===== src/rtl/serial_deser_rx.sv =====
`default_nettype none
// ============================================================================
// Module   : serial_deser_rx
// Purpose  : Serial-to-parallel receiver. Samples one qualified serial bit per
//            clock, assembles WIDTH-bit words in a shift register and hands
//            each completed word to a single output holding register with a
//            valid/ready handshake. Reception continues while a completed
//            word waits. Dropped words and broken frames raise sticky flags.
// Ports    : clk         - rising-edge clock
//            reset_n     - asynchronous active-low reset
//            sin         - serial data bit
//            sin_valid   - qualifies sin / sin_sof on this edge
//            sin_sof     - current bit is bit 0 of a new word
//            dout        - completed word
//            dout_valid  - dout holds an unconsumed word
//            dout_ready  - consumer accepts dout when valid && ready
//            bit_cnt     - bits held in the partial word
//            overrun     - sticky: a completed word was dropped
//            frame_err   - sticky: sof arrived with a partial word pending
//            err_clr     - clears overrun and frame_err
// Revision : 1.0 - initial release
// ============================================================================
module serial_deser_rx #(
  parameter int WIDTH     = 8,
  parameter bit MSB_FIRST = 1'b1
) (
  input  logic                         clk,
  input  logic                         reset_n,
  input  logic                         sin,
  input  logic                         sin_valid,
  input  logic                         sin_sof,
  output logic [WIDTH-1:0]             dout,
  output logic                         dout_valid,
  input  logic                         dout_ready,
  output logic [$clog2(WIDTH+1)-1:0]   bit_cnt,
  output logic                         overrun,
  output logic                         frame_err,
  input  logic                         err_clr
);

  localparam int            CW       = $clog2(WIDTH+1);
  localparam logic [CW-1:0] LAST_CNT = CW'(WIDTH - 1);

  typedef enum logic [0:0] {
    ST_IDLE  = 1'b0,
    ST_SHIFT = 1'b1
  } rx_state_t;

  rx_state_t        state_q,      state_d;
  logic [WIDTH-1:0] shift_q,      shift_d;
  logic [WIDTH-1:0] dout_q,       dout_d;
  logic             dout_valid_q, dout_valid_d;
  logic [CW-1:0]    bit_cnt_q,    bit_cnt_d;
  logic             overrun_q,    overrun_d;
  logic             frame_err_q,  frame_err_d;

  // Shift register contents after accepting sin, and the first-bit image
  // used when a new frame starts.
  logic [WIDTH-1:0] shifted_w;
  logic [WIDTH-1:0] sof_word_w;

  generate
    if (MSB_FIRST) begin : g_msb_first
      assign shifted_w  = {shift_q[WIDTH-2:0], sin};
      assign sof_word_w = {{(WIDTH-1){1'b0}}, sin};
    end else begin : g_lsb_first
      assign shifted_w  = {sin, shift_q[WIDTH-1:1]};
      assign sof_word_w = {sin, {(WIDTH-1){1'b0}}};
    end
  endgenerate

  logic complete;
  logic overrun_set;
  logic frame_set;

  always_comb begin
    state_d      = state_q;
    shift_d      = shift_q;
    dout_d       = dout_q;
    dout_valid_d = dout_valid_q;
    bit_cnt_d    = bit_cnt_q;
    complete     = 1'b0;
    overrun_set  = 1'b0;
    frame_set    = 1'b0;

    // Receive side
    if (sin_valid) begin
      if (sin_sof) begin
        // New frame wins over everything, including a would-be completing bit.
        shift_d   = sof_word_w;
        bit_cnt_d = CW'(1);
        state_d   = ST_SHIFT;
        frame_set = (state_q == ST_SHIFT);
      end else begin
        shift_d = shifted_w;
        if (bit_cnt_q == LAST_CNT) begin
          complete  = 1'b1;
          bit_cnt_d = '0;
          state_d   = ST_IDLE;
        end else begin
          bit_cnt_d = bit_cnt_q + CW'(1);
          state_d   = ST_SHIFT;
        end
      end
    end

    // Output holding register. A consume and a load on the same edge keeps
    // the register full with the new word.
    if (complete) begin
      if (!dout_valid_q || dout_ready) begin
        dout_d       = shifted_w;
        dout_valid_d = 1'b1;
      end else begin
        overrun_set  = 1'b1;
      end
    end else if (dout_valid_q && dout_ready) begin
      dout_valid_d = 1'b0;
    end

    // Sticky flags: a set event on the clearing edge takes priority.
    overrun_d   = overrun_set | (overrun_q   & ~err_clr);
    frame_err_d = frame_set   | (frame_err_q & ~err_clr);
  end

  always_ff @(posedge clk or negedge reset_n) begin
    if (!reset_n) begin
      state_q      <= ST_IDLE;
      shift_q      <= '0;
      dout_q       <= '0;
      dout_valid_q <= 1'b0;
      bit_cnt_q    <= '0;
      overrun_q    <= 1'b0;
      frame_err_q  <= 1'b0;
    end else begin
      state_q      <= state_d;
      shift_q      <= shift_d;
      dout_q       <= dout_d;
      dout_valid_q <= dout_valid_d;
      bit_cnt_q    <= bit_cnt_d;
      overrun_q    <= overrun_d;
      frame_err_q  <= frame_err_d;
    end
  end

  assign dout       = dout_q;
  assign dout_valid = dout_valid_q;
  assign bit_cnt    = bit_cnt_q;
  assign overrun    = overrun_q;
  assign frame_err  = frame_err_q;

endmodule
`default_nettype wire


===== config.mk =====
export PLATFORM = asap7
export DESIGN_NAME = serial_deser_rx
export DESIGN_NICKNAME = d
export VERILOG_FILES = /design/src/rtl/serial_deser_rx.sv
export SDC_FILE = /design/constraint.sdc
export NUM_CORES = 1
export LEC_CHECK = 0
export ABC_CLOCK_PERIOD_IN_PS = 190
export BUFFER_PORTS_ARGS = -buffer_cell BUFx3_ASAP7_75t_R
export CORE_MARGIN = 1.2
export CORE_UTILIZATION = 50
export CORNER = TC
export DETAILED_ROUTE_END_ITERATION = 6
export HOLD_SLACK_MARGIN = 2.0
export MAX_ROUTING_LAYER = M5
export PLACE_DENSITY = 0.76
export SETUP_SLACK_MARGIN = 40.0
export SLEW_MARGIN = 20
export SYNTH_ARGS = -nofsm -noshare
export SYNTH_HDL_FRONTEND = slang
export SYNTH_SLANG_ARGS = --single-unit

===== constraint.sdc =====
# times in ps, capacitances in fF
create_clock -name clk -period 190 [get_ports clk]
set_clock_uncertainty 15 [all_clocks]
set_input_delay 57 -clock clk [delete_from_list [all_inputs] [get_ports clk]]
set_output_delay 57 -clock clk [all_outputs]
set_load 1 [all_outputs]

=== After elaboration in Yosys (flattened, before gate mapping) ===
Cells that the tools add are included.

* Flip-flop bits (word level): 23
* Word-level logic and storage cells: 36

* Add/subtract/negate cells: 1
* Eq/ne operators: 2
* Muxes and demuxes: 15
* Bitwise operators: 5
* Reductions and logical operators: 6

{| class="wikitable"
|+ Operator list
! operator !! count
|-
| $mux W1 || 12
|-
| $mux W4 || 2
|-
| $mux W7 || 1
|-
| $add A4 B1 Y4 const B || 1
|-
| $eq A4 B3 Y1 const B || 1
|-
| $reduce_and A2 Y1 || 2
|-
| $and A1 B1 Y1 || 2
|-
| $ne A2 B1 Y1 const B || 1
|-
| $or A1 B1 Y1 || 2
|-
| $reduce_bool A2 Y1 || 1
|-
| $logic_and A1 B1 Y1 || 1
|-
| $logic_not A1 Y1 || 1
|-
| $logic_or A1 B1 Y1 || 1
|-
| $not A1 Y1 || 1
|}

=== Logic depth before layout (Yosys ltp) ===
Gate-level depths: netlist (run 1).

* Word-level depth: 6
* Depth in mapped cells: 6
* Gate-level depth less buffers: 4

=== Worst setup path after synthesis (run 1) ===
OpenSTA, ideal clock, no wires.

* Kind: flip-flop to flip-flop
* Start point: reg bit_cnt_q[1] (netlist: bit_cnt[1])
* End point: reg dout_q[0] (netlist: dout[0])
* Library setup time: 18.9 ps
* Data arrival time: 180.1 ps
* Data required time: 156.1 ps
* Setup slack: -24.0 ps
* Cell stages (with the launch flop): 6
* Buffers on the path: 1
* Period minus slack after synthesis: 214.0 ps
* Cell sequence: DFFASRHQNx1 -> INVx2 -> AND3x1 -> BUFx6f -> AND4x1 -> AO21x2

* Cells in the longest elaborated chain, start to end: 5

{| class="wikitable"
|+ RTL lines
! element !! line !! text
|-
| start, declared || 53 || <nowiki>logic [CW-1:0] bit_cnt_q, bit_cnt_d;</nowiki>
|-
| start signal, assigned || 139 || <nowiki>bit_cnt_q <= bit_cnt_d;</nowiki>
|-
| $eq A4 B3 Y1 || 96 || <nowiki>if (bit_cnt_q == LAST_CNT) begin</nowiki>
|-
| $mux W1 || 96 ||
|-
| $mux W1 || 88 || <nowiki>if (sin_sof) begin</nowiki>
|-
| $mux W1 || 87 || <nowiki>if (sin_valid) begin</nowiki>
|-
| $reduce_and A2 Y1 (no line) || - ||
|-
| end signal, assigned || 137 || <nowiki>dout_q <= dout_d;</nowiki>
|-
| end, declared || 51 || <nowiki>logic [WIDTH-1:0] dout_q, dout_d;</nowiki>
|}

Every way passes these cells.
A chain may end at the register's enable or synchronous reset.

=== Worst setup path after layout (run 1) ===
* Start point: reg bit_cnt_q[2] (netlist: bit_cnt[2])
* End point: out bit_cnt[2]

{| class="wikitable"
|+ RTL lines
! element !! line !! text
|-
| end, declared || 35 || <nowiki>output logic [$clog2(WIDTH+1)-1:0] bit_cnt,</nowiki>
|}

No word-level cell between the ends.

==> results of run 1 <==
## metal layers
layer | wire length, µm | up-vias | GRT usage | share of wire
M4 | 22 | 15 | 0.0205 | 0.068
M5 | 11 | 0 | 0.0216 | 0.034
M3 | 178 | 57 | 0.141 | 0.55
M7 | 0 | - | - | 0
M1 | - | 476 | - | -
M6 | 0 | 0 | - | 0
M2 | 112 | 644 | 0.129 | 0.35
## cells in the mapped netlist
| master | instances | area share |
|---|---|---|
| BUFx12f | 1 | 0.016 |
| AND3x4 | 1 | 0.013 |
| BUFx5 | 1 | 0.0073 |
| BUFx6f | 2 | 0.018 |
| AOI21x1 | 9 | 0.066 |
| AND4x1 | 8 | 0.051 |
| OA21x2 | 1 | 0.0064 |
| INVx2 | 2 | 0.0073 |
| INVx3 | 1 | 0.0046 |
| NAND3x2 | 1 | 0.018 |
| DFFASRHQNx1 | 23 | 0.55 |
| AND4x2 | 1 | 0.0073 |
| INVx1 | 15 | 0.041 |
| NAND2x1 | 1 | 0.0055 |
| AO21x2 | 1 | 0.0064 |
| BUFx2 | 1 | 0.0046 |
| BUFx3 | 1 | 0.0055 |
| TIEHIx1 | 1 | 0.0027 |
| AO21x1 | 5 | 0.027 |
| NOR2x1 | 2 | 0.011 |
| INVx5 | 1 | 0.0064 |
| AO32x1 | 1 | 0.0073 |
| OAI21x1 | 7 | 0.051 |
| OR3x1 | 6 | 0.033 |
| AND3x1 | 1 | 0.0055 |
| NAND2x2 | 1 | 0.0091 |
| OR2x2 | 1 | 0.0055 |
| OAI22x1 | 1 | 0.0091 |
| AND2x2 | 1 | 0.0055 |
## worst max-delay path by stage
stage	end	depth (start not counted)	from
finish	bit_cnt[2]	3	bit_cnt[2]$_DFFE_PN0P_
CTS	bit_cnt[2]	3	bit_cnt[2]$_DFFE_PN0P_
detailed placement	dout[3]$_DFFE_PN0P_	5	bit_cnt[2]$_DFFE_PN0P_
global placement	overrun$_DFF_PN0_	5	bit_cnt[2]$_DFFE_PN0P_
global route	bit_cnt[2]	3	bit_cnt[2]$_DFFE_PN0P_
floorplan	dout[0]$_DFFE_PN0P_	5	bit_cnt[1]$_DFFE_PN0P_
## sequential cells by signal, summed over array words and instances (netlist names)
register	cells
frame_err	1
state_q	1
dout_valid	1
dout	8
shift_q	7
overrun	1
bit_cnt	4
## power breakdown
part           internal, mW  switching (mW)
clock network        0.0216          0.0427
logic                 0.108          0.0656
registers             0.147          0.0158
## placed cells by master (no fill, tap or decap)
cell	count
AND2x2	1
AND3x2	1
AND3x4	1
AND4x1	8
AND4x2	1
AO21x1	5
AO21x2	1
AO32x1	1
AOI21x1	9
BUFx2	6
BUFx3	54
BUFx6f	13
DFFASRHQNx1	23
INVx1	12
INVx2	4
INVx3	1
INVx5	1
INVx8	1
NAND2x1	1
NAND2x2	1
NAND3x2	1
NOR2x1	1
NOR2x2	1
OA21x2	1
OAI21x1	7
OAI22x1	1
OR2x2	1
OR3x1	6
TIEHIx1	23
## cells by family (layout without fill, tap and decap cells)
kind of cell | after synthesis | after routing | share of synthesized area
AO/OA/AOI/OAI | 25 | 25 | 0.174
buffers and inverters | 25 | 92 | 0.112
flip-flops | 23 | 23 | 0.547
other | 1 | 23 | 0.00274
AND/OR/NAND/NOR | 24 | 24 | 0.165
## layout make-up
type                    count  area (µm²)  share of cell area
well taps                  40        1.17              0.0476
flip-flops and latches     23        8.72               0.356
clock buffers               4       0.292              0.0119
multi-input cells          49        5.47               0.223
repair buffers             69        6.77               0.276
tie cells                  23        1.01              0.0411
inverters                  19        1.08              0.0440
## repair_timing
action / in CTS / in global routing
hold endpoints to repair: 24 / 0
hold buffers: 2 / 0
setup buffers: 16 / 6
gates resized for setup: 13 / 2
endpoints found under the setup margin: 36 / 36
pin swaps: 2 / 2
cloned: 0 / 0
## per-stage QoR
stage	hold WS [ps]	util
after detailed placement	41.6	0.714
after floorplan	20.8	-
after global routing	3.84	0.816
after global placement	41.3	0.714
after CTS	4.48	0.794
final	3.93	0.816
==> metrics.md, run 1 <==
| Metric | Value |
|---|---|
| Vias/cell | `between 5 and 6` |
| RSZ-0062 raised after global routing | `true` |
| DRC errors left | `0` |
| First-pass GRT wire length | `546 µm` |
| Synth Register Bits | `23` |
| Final WS setup | `-54.3 ps` |
| Final Hold Viols | `0` |
| CP Data Required Time | `~120 ps` |
| Reg2reg end | `dout[3]$_DFFE_PN0P_` |
| Max VDD drop | `roughly 11000 µV` |
| Inst Count DP | `199` |
| Crit-path cells | `INVx2 > BUFx6f > BUFx6f` |
| Iter 0 DRT Violations | `6` |
| Dpl ws | `-30.4 ps` |
| Crit-path max FO | `3` |
| Crit Path Class | `flip-flop to output port` |
| Status | `complete, but fails checks` |
| Clk root buf | `BUFx2` |
| Fin cells | `between 200 and 250` |
| Setup tns final | `-976 ps` |
| CP arrival | `~170 ps` |
| Initial core utilization | `0.531` |
| Critical path's largest stage delay | `73 ps` |
| CP Capture Type | `output port` |
| CTS clk-pin slew, worst paths | `about 38 ps` |
| Area Overhead vs Synth | `53.7%` |
| Post-Syn Area | `roughly 16 µm²` |
| Die width | `8.05 µm` |
| Number of diodes | `0` |
| Pleak | `approximately 23 nW` |
| Die height | `8.05 µm` |
| Vias | `1192` |
| Delay-heaviest family, CP | `flip-flops` |
| Total GRT Usage | `0.0838` |
| Reg-to-reg startpoint | `bit_cnt[1]$_DFFE_PN0P_` |
| Post-synthesis cell type count | `29` |
| Fmax | `between 4000 and 5000 MHz` |
| Ratio of cells with drive above 1 in the final layout | `0.481` |
| Worst hold path type | `primary input to async pin` |
| Worst path buffer plus inverter count | `3` |
| Failing checks | `negative setup slack` |
| Seq/Total Area, Yosys | `0.547` |
| Worst reg2reg path depth | `6` |
| Deepest clock path buffer count | `2` |
| Period minus WS final | `~240 ps` |
| Total wire length | `~320 µm` |
| Routability congestion estimate | `0.507` |
| CTS Buf Count | `3` |
| Vias in the first global route | `approximately 1200` |
| CTS tree | `built` |
| PwrDens | `16400 nW/µm²` |
| Final Instance Area | `~24 µm²` |
| # clock sinks | `23` |
| Largest net degree at the start of global routing | `24` |
| Worst slew pin tran | `between 70 and 80 ps` |
| Avg Inst Size Synth | `roughly 0.16 µm²` |
| Routed len/inst | `roughly 1.4 µm` |
| IO Port Bufs | `21` |
| First-pass DRT Iterations | `2` |
| Ys Warns | `1` |
| Final #Nets | `around 200` |
| Site row count | `20` |
| Global route overflow | `0` |
| Dpl cell area | `~21 µm²` |
| Clock Latency Late Sink | `between 40 and 50 ps` |
| Fin crit share | `1.29` |
| Top Ports | `22` |
| Max_cap viols | `0` |
| Final setup vio count | `29` |
| Routed Antenna Nets | `0` |
| Fill count | `133` |
| Reg-to-reg slack, setup | `-41 ps` |
| Slew headroom | `0.776` |
| # H-tree levels | `1` |
| Final Max Tran Viols | `0` |
| Critical path launch point type | `flip-flop` |
| Total chip power | `~400 µW` |
| Total die area | `between 60 and 70 µm²` |
| Post-Syn Instances | `just under 100` |
| DP HPWL | `227 µm` |
| Core area | `between 30 and 40 µm²` |
| Critical path's most frequent cell | `BUFx6f` |
| Slowest cell on crit path | `DFFASRHQNx1` |
No activity file was read; power rests on OpenSTA's default activity.
==> inputs of run 2 (changes only) <==
--- a/config.mk
+++ b/config.mk
@@ -14,6 +14,7 @@
 export HOLD_SLACK_MARGIN = 2.0
 export MAX_ROUTING_LAYER = M5
 export PLACE_DENSITY = 0.76
+export RECOVER_POWER = 25
 export SETUP_SLACK_MARGIN = 40.0
 export SLEW_MARGIN = 20
 export SYNTH_ARGS = -nofsm -noshare
==> run 2 against run 1 <==
Cell area is essentially flat; combinational power is essentially flat; clock-buffer cell count is the same; the run still ends with negative setup slack unresolved; critical path depth is the same; sequential share of layout area is essentially flat; hold slack gained 1.3 ps; non-clock buffer count is the same.
==> metrics.md, run 2 (synthesis gave the netlist of run 1 again) <==
| Metric | Value |
|---|---|
| Max VDD drop | `11400 µV (about the same)` |
| Worst hold path type | `primary input to flip-flop` |
| Vias | `1192 (unchanged)` |
| Most frequent cells in the layout | `BUFx3 (53), DFFASRHQNx1 (23), TIEHIx1 (23)` |
| Number of diodes | `0 (unchanged)` |
| Site row count | `20 (unchanged)` |
| Fmax | `4090 MHz (unchanged)` |
| # H-tree levels | `1 (unchanged)` |
| Final Hold Viols | `0 (unchanged)` |
| Worst path buffer plus inverter count | `3 (unchanged)` |
| Area Overhead vs Synth | `53.6% (about the same)` |
| CTS Buf Count | `3 (unchanged)` |
| Routed Antenna Nets | `0 (unchanged)` |
| Global route overflow | `0 (unchanged)` |
| Clock Latency Late Sink | `49 ps (about the same)` |
| DP HPWL | `227 µm (unchanged)` |
| Initial core utilization | `0.531 (unchanged)` |
| Total GRT Usage | `0.0838 (unchanged)` |
| Final WS setup | `-54.3 ps (unchanged)` |
| CP Data Required Time | `118 ps (about the same)` |
| Clock power share | `0.160 (about the same)` |
| Core area | `30.0 µm² (unchanged)` |
| IO Port Bufs | `21 (unchanged)` |
| Total die area | `64.7 µm² (unchanged)` |
| Sw Ratio | `0.310 (about the same)` |
| Period minus WS final | `244 ps (unchanged)` |
| Crit Path Class | `flip-flop to output port` |
| Sequential power share | `0.406 (about the same)` |
| Reg-to-reg startpoint | `bit_cnt[1]$_DFFE_PN0P_` |
| Largest register FFs | `8 (unchanged)` |
| Deepest clock path buffer count | `2 (unchanged)` |
| Int Pwr | `277 µW (about the same)` |
| CTS tree | `built` |
| Reg2reg end | `dout[3]$_DFFE_PN0P_` |
| CP arrival | `172 ps (about the same)` |
| Routed len/inst | `1.43 µm (unchanged)` |
| Vias in the first global route | `1173 (unchanged)` |
| Delay-heaviest family, CP | `flip-flops` |
| RSZ-0062 raised after global routing | `true` |
| Final setup vio count | `29 (unchanged)` |
| # clock sinks | `23 (unchanged)` |
| Routability congestion estimate | `0.507 (unchanged)` |
| DRC errors left | `0 (unchanged)` |
| Hold Path Sink | `shift_q[0]$_DFFE_PN0P_` |
| Worst Hold Path Cells | `2` |
| Net Sw Power | `124 µW (about the same)` |
| First-pass GRT wire length | `546 µm (unchanged)` |
| Register area | `8.72 µm² (unchanged)` |
| Clk root buf | `BUFx2` |
| Final Util | `0.815 (about the same)` |
| Multi-input gate area | `5.47 µm² (unchanged)` |
| Reg-to-reg slack, setup | `-41 ps (about the same)` |
| CP Capture Type | `output port` |
| Final #Nets | `195 (unchanged)` |
| Failing checks | `negative setup slack` |
| Crit-path cells | `INVx2 > BUFx6f > BUFx6f` |
| Critical path's most frequent cell | `BUFx6f` |
| Comb pwr share | `0.434 (about the same)` |
| Fill count | `134 (+0.75%)` |
| Die height | `8.05 µm (unchanged)` |
| PwrDens | `16400 nW/µm² (about the same)` |
| Critical path's largest stage delay | `73 ps (about the same)` |
| Max_cap viols | `0 (unchanged)` |
| Total chip power | `401 µW (about the same)` |
| Total wire length | `324 µm (unchanged)` |
| Slowest cell on crit path | `DFFASRHQNx1` |
| Slew headroom | `0.683 (-0.0934)` |
| Worst reg2reg path depth | `6 (unchanged)` |
| Die width | `8.05 µm (unchanged)` |
| Final Max Tran Viols | `0 (unchanged)` |
| Ratio of cells with drive above 1 in the final layout | `0.481 (unchanged)` |
| Hold WS | `5.28 ps (+1.35 ps)` |
| Status | `complete, but fails checks` |
| CTS clk-pin slew, worst paths | `38 ps (about the same)` |
| Commonest non-fill, non-tap cell in the layout | `BUFx3` |
| First-pass DRT Iterations | `2 (unchanged)` |
| HP Start | `sin` |
| Iter 0 DRT Violations | `6 (unchanged)` |
| Vias/cell | `5.25 (unchanged)` |
| Top Ports | `22 (unchanged)` |
| Dpl ws | `-30.4 ps (unchanged)` |
| Fin crit share | `1.29 (unchanged)` |
| Worst slew pin tran | `102 ps (+29.9 ps)` |
| Crit-path max FO | `3 (unchanged)` |
| Pleak | `22.7 nW (-0.15%)` |
| Critical path launch point type | `flip-flop` |
| Largest net degree at the start of global routing | `24 (unchanged)` |
==> run 2: cell count changes in the layout (fill, tap and decap cells not counted) <==
cell / previous run / this run
BUFx2: 6 / 7
BUFx3: 54 / 53
==> run 2: worst max-delay path by stage <==
| stage | from | endpoint | slack (ps) | cells past startpoint |
|---|---|---|---|---|
| after floorplan | bit_cnt[1]$_DFFE_PN0P_ | dout[0]$_DFFE_PN0P_ | -22 | 5 |
| after global placement | bit_cnt[2]$_DFFE_PN0P_ | overrun$_DFF_PN0_ | -25 | 5 |
| after detailed placement | bit_cnt[2]$_DFFE_PN0P_ | dout[3]$_DFFE_PN0P_ | -30 | 5 |
| after CTS | bit_cnt[2]$_DFFE_PN0P_ | bit_cnt[2] | -53 | 3 |
| after global routing | bit_cnt[2]$_DFFE_PN0P_ | bit_cnt[2] | -61 | 3 |
| final | bit_cnt[2]$_DFFE_PN0P_ | bit_cnt[2] | -54 | 3 |
==> run 2: routing by layer <==
layer,vias to the layer above,routed length (µm),track usage
M3,57,178,0.141
M7,-,0,-
M4,15,22,0.0205
M1,476,-,-
M5,0,11,0.0216
M6,0,0,-
M2,644,112,0.129
==> run 2: final cells by class <==
type,count,area share
Sequential cell,23,0.356
Timing Repair Buffer,69,0.276
Multi-Input combinational cell,49,0.223
Tap cell,40,0.0476
Inverter,19,0.0441
Tie cell,23,0.0411
Clock buffer,4,0.0119
==> run 2: metrics by stage <==
stage,instances,setup TNS [ps],cell area (µm²)
2_1_floorplan,120,-191,17.4
3_3_place_gp,199,-253,21.4
3_5_place_dp,199,-310,21.4
4_1_cts,221,-913,23.9
5_1_grt,227,-1142,24.5
6_report,227,-976,24.5
==> run 2: what timing repair did <==
item | CTS | global route
setup buffers | 16 | 6
pin swaps | 2 | 2
endpoints found under the hold margin | 24 | 0
hold buffers | 2 | 0
setup endpoints to repair | 36 | 36
resized for setup | 13 | 2
==> run 2: power by group through the flow <==
stage | registers [mW] | logic [mW] | clock network, mW
final | 0.163 | 0.174 | 0.0642
after global routing | 0.164 | 0.184 | 0.0685
after CTS | 0.162 | 0.158 | 0.0643
after detailed placement | 0.171 | 0.112 | 0
after global placement | 0.171 | 0.110 | 0
after floorplan | 0.169 | 0.0577 | 0
==> inputs of run 3 (changes only) <==
--- a/config.mk
+++ b/config.mk
@@ -8,12 +8,12 @@
 export ABC_CLOCK_PERIOD_IN_PS = 190
 export BUFFER_PORTS_ARGS = -buffer_cell BUFx3_ASAP7_75t_R
 export CORE_MARGIN = 1.2
-export CORE_UTILIZATION = 50
+export CORE_UTILIZATION = 35
 export CORNER = TC
 export DETAILED_ROUTE_END_ITERATION = 6
 export HOLD_SLACK_MARGIN = 2.0
 export MAX_ROUTING_LAYER = M5
-export PLACE_DENSITY = 0.76
+export PLACE_DENSITY = 0.57
 export RECOVER_POWER = 25
 export SETUP_SLACK_MARGIN = 40.0
 export SLEW_MARGIN = 20
==> run 3 against run 2 <==
The flow still finishes with violations (negative setup slack); via count barely moved; critical path depth did not move; core utilization decreased by 25 points; first-iteration DRC count grew to 5.0 times the previous value; final cell count grew 2.6%.
==> metrics.md, run 3 (synthesis gave the netlist of run 1 again) <==
| Metric | Value |
|---|---|
| Total die area | `83.7 µm² (+29%)` |
| PwrDens | `16200 nW/µm² (-1.1%)` |
| DRC errors left | `0 (unchanged)` |
| Crit-path max FO | `2 (-1)` |
| Top Ports | `22 (unchanged)` |
| Largest net degree at the start of global routing | `24 (unchanged)` |
| Final setup vio count | `30 (+3.4%)` |
| Detail Route M3 WL | `162 µm (-9.0%)` |
| Worst hold path type | `primary input to flip-flop` |
| Hold WS | `10.5 ps (+5.22 ps)` |
| CTS clk-pin slew, worst paths | `37 ps (about the same)` |
| Crit Path Class | `flip-flop to output port` |
| Global route overflow | `0 (unchanged)` |
| Final #Nets | `193 (-1.0%)` |
| CP arrival | `171 ps (about the same)` |
| RSZ-0062 raised after global routing | `true` |
| Slew headroom | `0.686 (+0.00375)` |
| Fin crit share | `1.28 (-0.00514)` |
| Vias/cell | `5.11 (-2.7%)` |
| First-pass GRT wire length | `529 µm (-3.1%)` |
| Routed Antenna Nets | `0 (unchanged)` |
| Clock Latency Late Sink | `48 ps (about the same)` |
| # H-tree levels | `1 (unchanged)` |
| Max VDD drop | `3320 µV (-71%)` |
| Core area | `43.4 µm² (+44%)` |
| Die width | `9.15 µm (+14%)` |
| Clk root buf | `BUFx2` |
| Critical path launch point type | `flip-flop` |
| Routed len/inst | `1.37 µm (-3.8%)` |
| Largest register FFs | `8 (unchanged)` |
| Wl on M2 | `126 µm (+13%)` |
| CP Data Required Time | `118 ps (about the same)` |
| Period minus WS final | `243 ps (-0.976 ps)` |
| DP HPWL | `221 µm (-2.6%)` |
| Fill count | `240 (+79%)` |
| Site row count | `24 (+20%)` |
| First-pass DRT Iterations | `2 (unchanged)` |
| Routed wl M4 | `17 µm (-23%)` |
| CTS tree | `built` |
| Initial core utilization | `0.367 (-0.163)` |
| Total wire length | `320 µm (-1.2%)` |
| Failing checks | `negative setup slack` |
| Final WS setup | `-53.3 ps (+0.976 ps)` |
| Register area | `8.72 µm² (unchanged)` |
| Max_cap viols | `0 (unchanged)` |
| Final Max Tran Viols | `0 (unchanged)` |
| Total GRT Usage | `0.0619 (-0.0219)` |
| Multi-input gate area | `5.57 µm² (+1.9%)` |
| Status | `complete, but fails checks` |
| Deepest clock path buffer count | `2 (unchanged)` |
| CP Capture Type | `output port` |
| Worst slew pin tran | `100 ps (-1.20 ps)` |
| Pleak | `21.6 nW (-4.7%)` |
| CTS Buf Count | `3 (unchanged)` |
| Commonest non-fill, non-tap cell in the layout | `BUFx3` |
| Most frequent cells in the layout | `BUFx3 (52), DFFASRHQNx1 (23), TIEHIx1 (23)` |
| Vias | `1191 (-0.084%)` |
| Number of diodes | `0 (unchanged)` |
| Die height | `9.15 µm (+14%)` |
| Ratio of cells with drive above 1 in the final layout | `0.470 (-0.0110)` |
| Final Hold Viols | `0 (unchanged)` |
| # clock sinks | `23 (unchanged)` |
| Final Instance Area | `24.3 µm² (-0.54%)` |
| IO Port Bufs | `21 (unchanged)` |
| Dpl cell area | `21.0 µm² (-2.0%)` |
| Area Overhead vs Synth | `52.8%` |
| Routability congestion estimate | `0.518 (+2.2%)` |
| Iter 0 DRT Violations | `30 (+24)` |
| Vias in the first global route | `1119 (-4.6%)` |
| Fmax | `4110 MHz (+0.40%)` |
-- run 3: changes by cell type in the layout (fill, tap and decap cells not counted), sizes merged --
cell,delta
AND3,+1
BUF,-3
-- run 3: critical path, cell delays in order, from the launching register on --
cell and delay (ps):
DFFASRHQNx1 72, INVx2 15, BUFx3 21, BUFx6f 16
-- run 3: area by class of cell --
cell class / count / share of cell area
clock buffers: 4 / 0.0120
repair buffers: 66 / 0.259
inverters: 19 / 0.0437
flip-flops and latches: 23 / 0.358
tie cells: 23 / 0.0413
multi-input cells: 50 / 0.229
well taps: 48 / 0.0575
-- run 3: metal layers --
layer | share of wire | up-vias | track usage
M1 | - | 474 | -
M2 | 0.39 | 643 | 0.102
M3 | 0.51 | 57 | 0.0970
M4 | 0.053 | 17 | 0.0109
M5 | 0.044 | 0 | 0.0208
M6 | 0 | 0 | -
M7 | 0 | - | -
-- run 3: per-stage QoR --
stage | instances | setup WS (ps) | total power [mW] | util | TNS, ps
floorplan | 120 | -21.7 | 0.227 | - | -191
global placement | 200 | -30.8 | 0.278 | 0.484 | -318
detailed placement | 200 | -34.3 | 0.279 | 0.484 | -350
CTS | 223 | -53.6 | 0.382 | 0.538 | -856
global route | 233 | -59.3 | 0.412 | 0.561 | -1162
finish | 233 | -53.3 | 0.394 | 0.561 | -955
-- run 3: repair_timing --
| item | CTS | global route |
|---|---|---|
| gates resized for setup | 8 | 3 |
| pin swaps | 7 | 1 |
| cloned | 1 | 0 |
| setup buffers | 16 | 9 |
| endpoints found under the hold margin | 24 | 1 |
| hold buffers | 2 | 1 |
| endpoints found under the setup margin | 36 | 36 |
-- run 3: power breakdown --
group	switching, mW	internal (mW)	leakage, nW	total (mW)
clock network	0.0415	0.0216	0.273	0.0631
logic	0.0647	0.104	17.4	0.169
registers	0.0149	0.147	3.90	0.162
total	0.121	0.273	21.6	0.394
-- run 3: worst paths after layout --
kind                                         from                     end  slack (ps)  depth (start not counted)
min reg2reg                shift_q[6]$_DFFE_PN0P_  shift_q[6]$_DFFE_PN0P_          39                          1
max                        bit_cnt[1]$_DFFE_PN0P_              bit_cnt[1]         -53                          3
max reg2reg                bit_cnt[1]$_DFFE_PN0P_     dout[5]$_DFFE_PN0P_         -47                          6
min                                       err_clr       overrun$_DFF_PN0_          11                          3
max in group asynchronous                 reset_n  bit_cnt[0]$_DFFE_PN0P_         117                          2
min in group asynchronous                 reset_n     dout[5]$_DFFE_PN0P_          17                          2
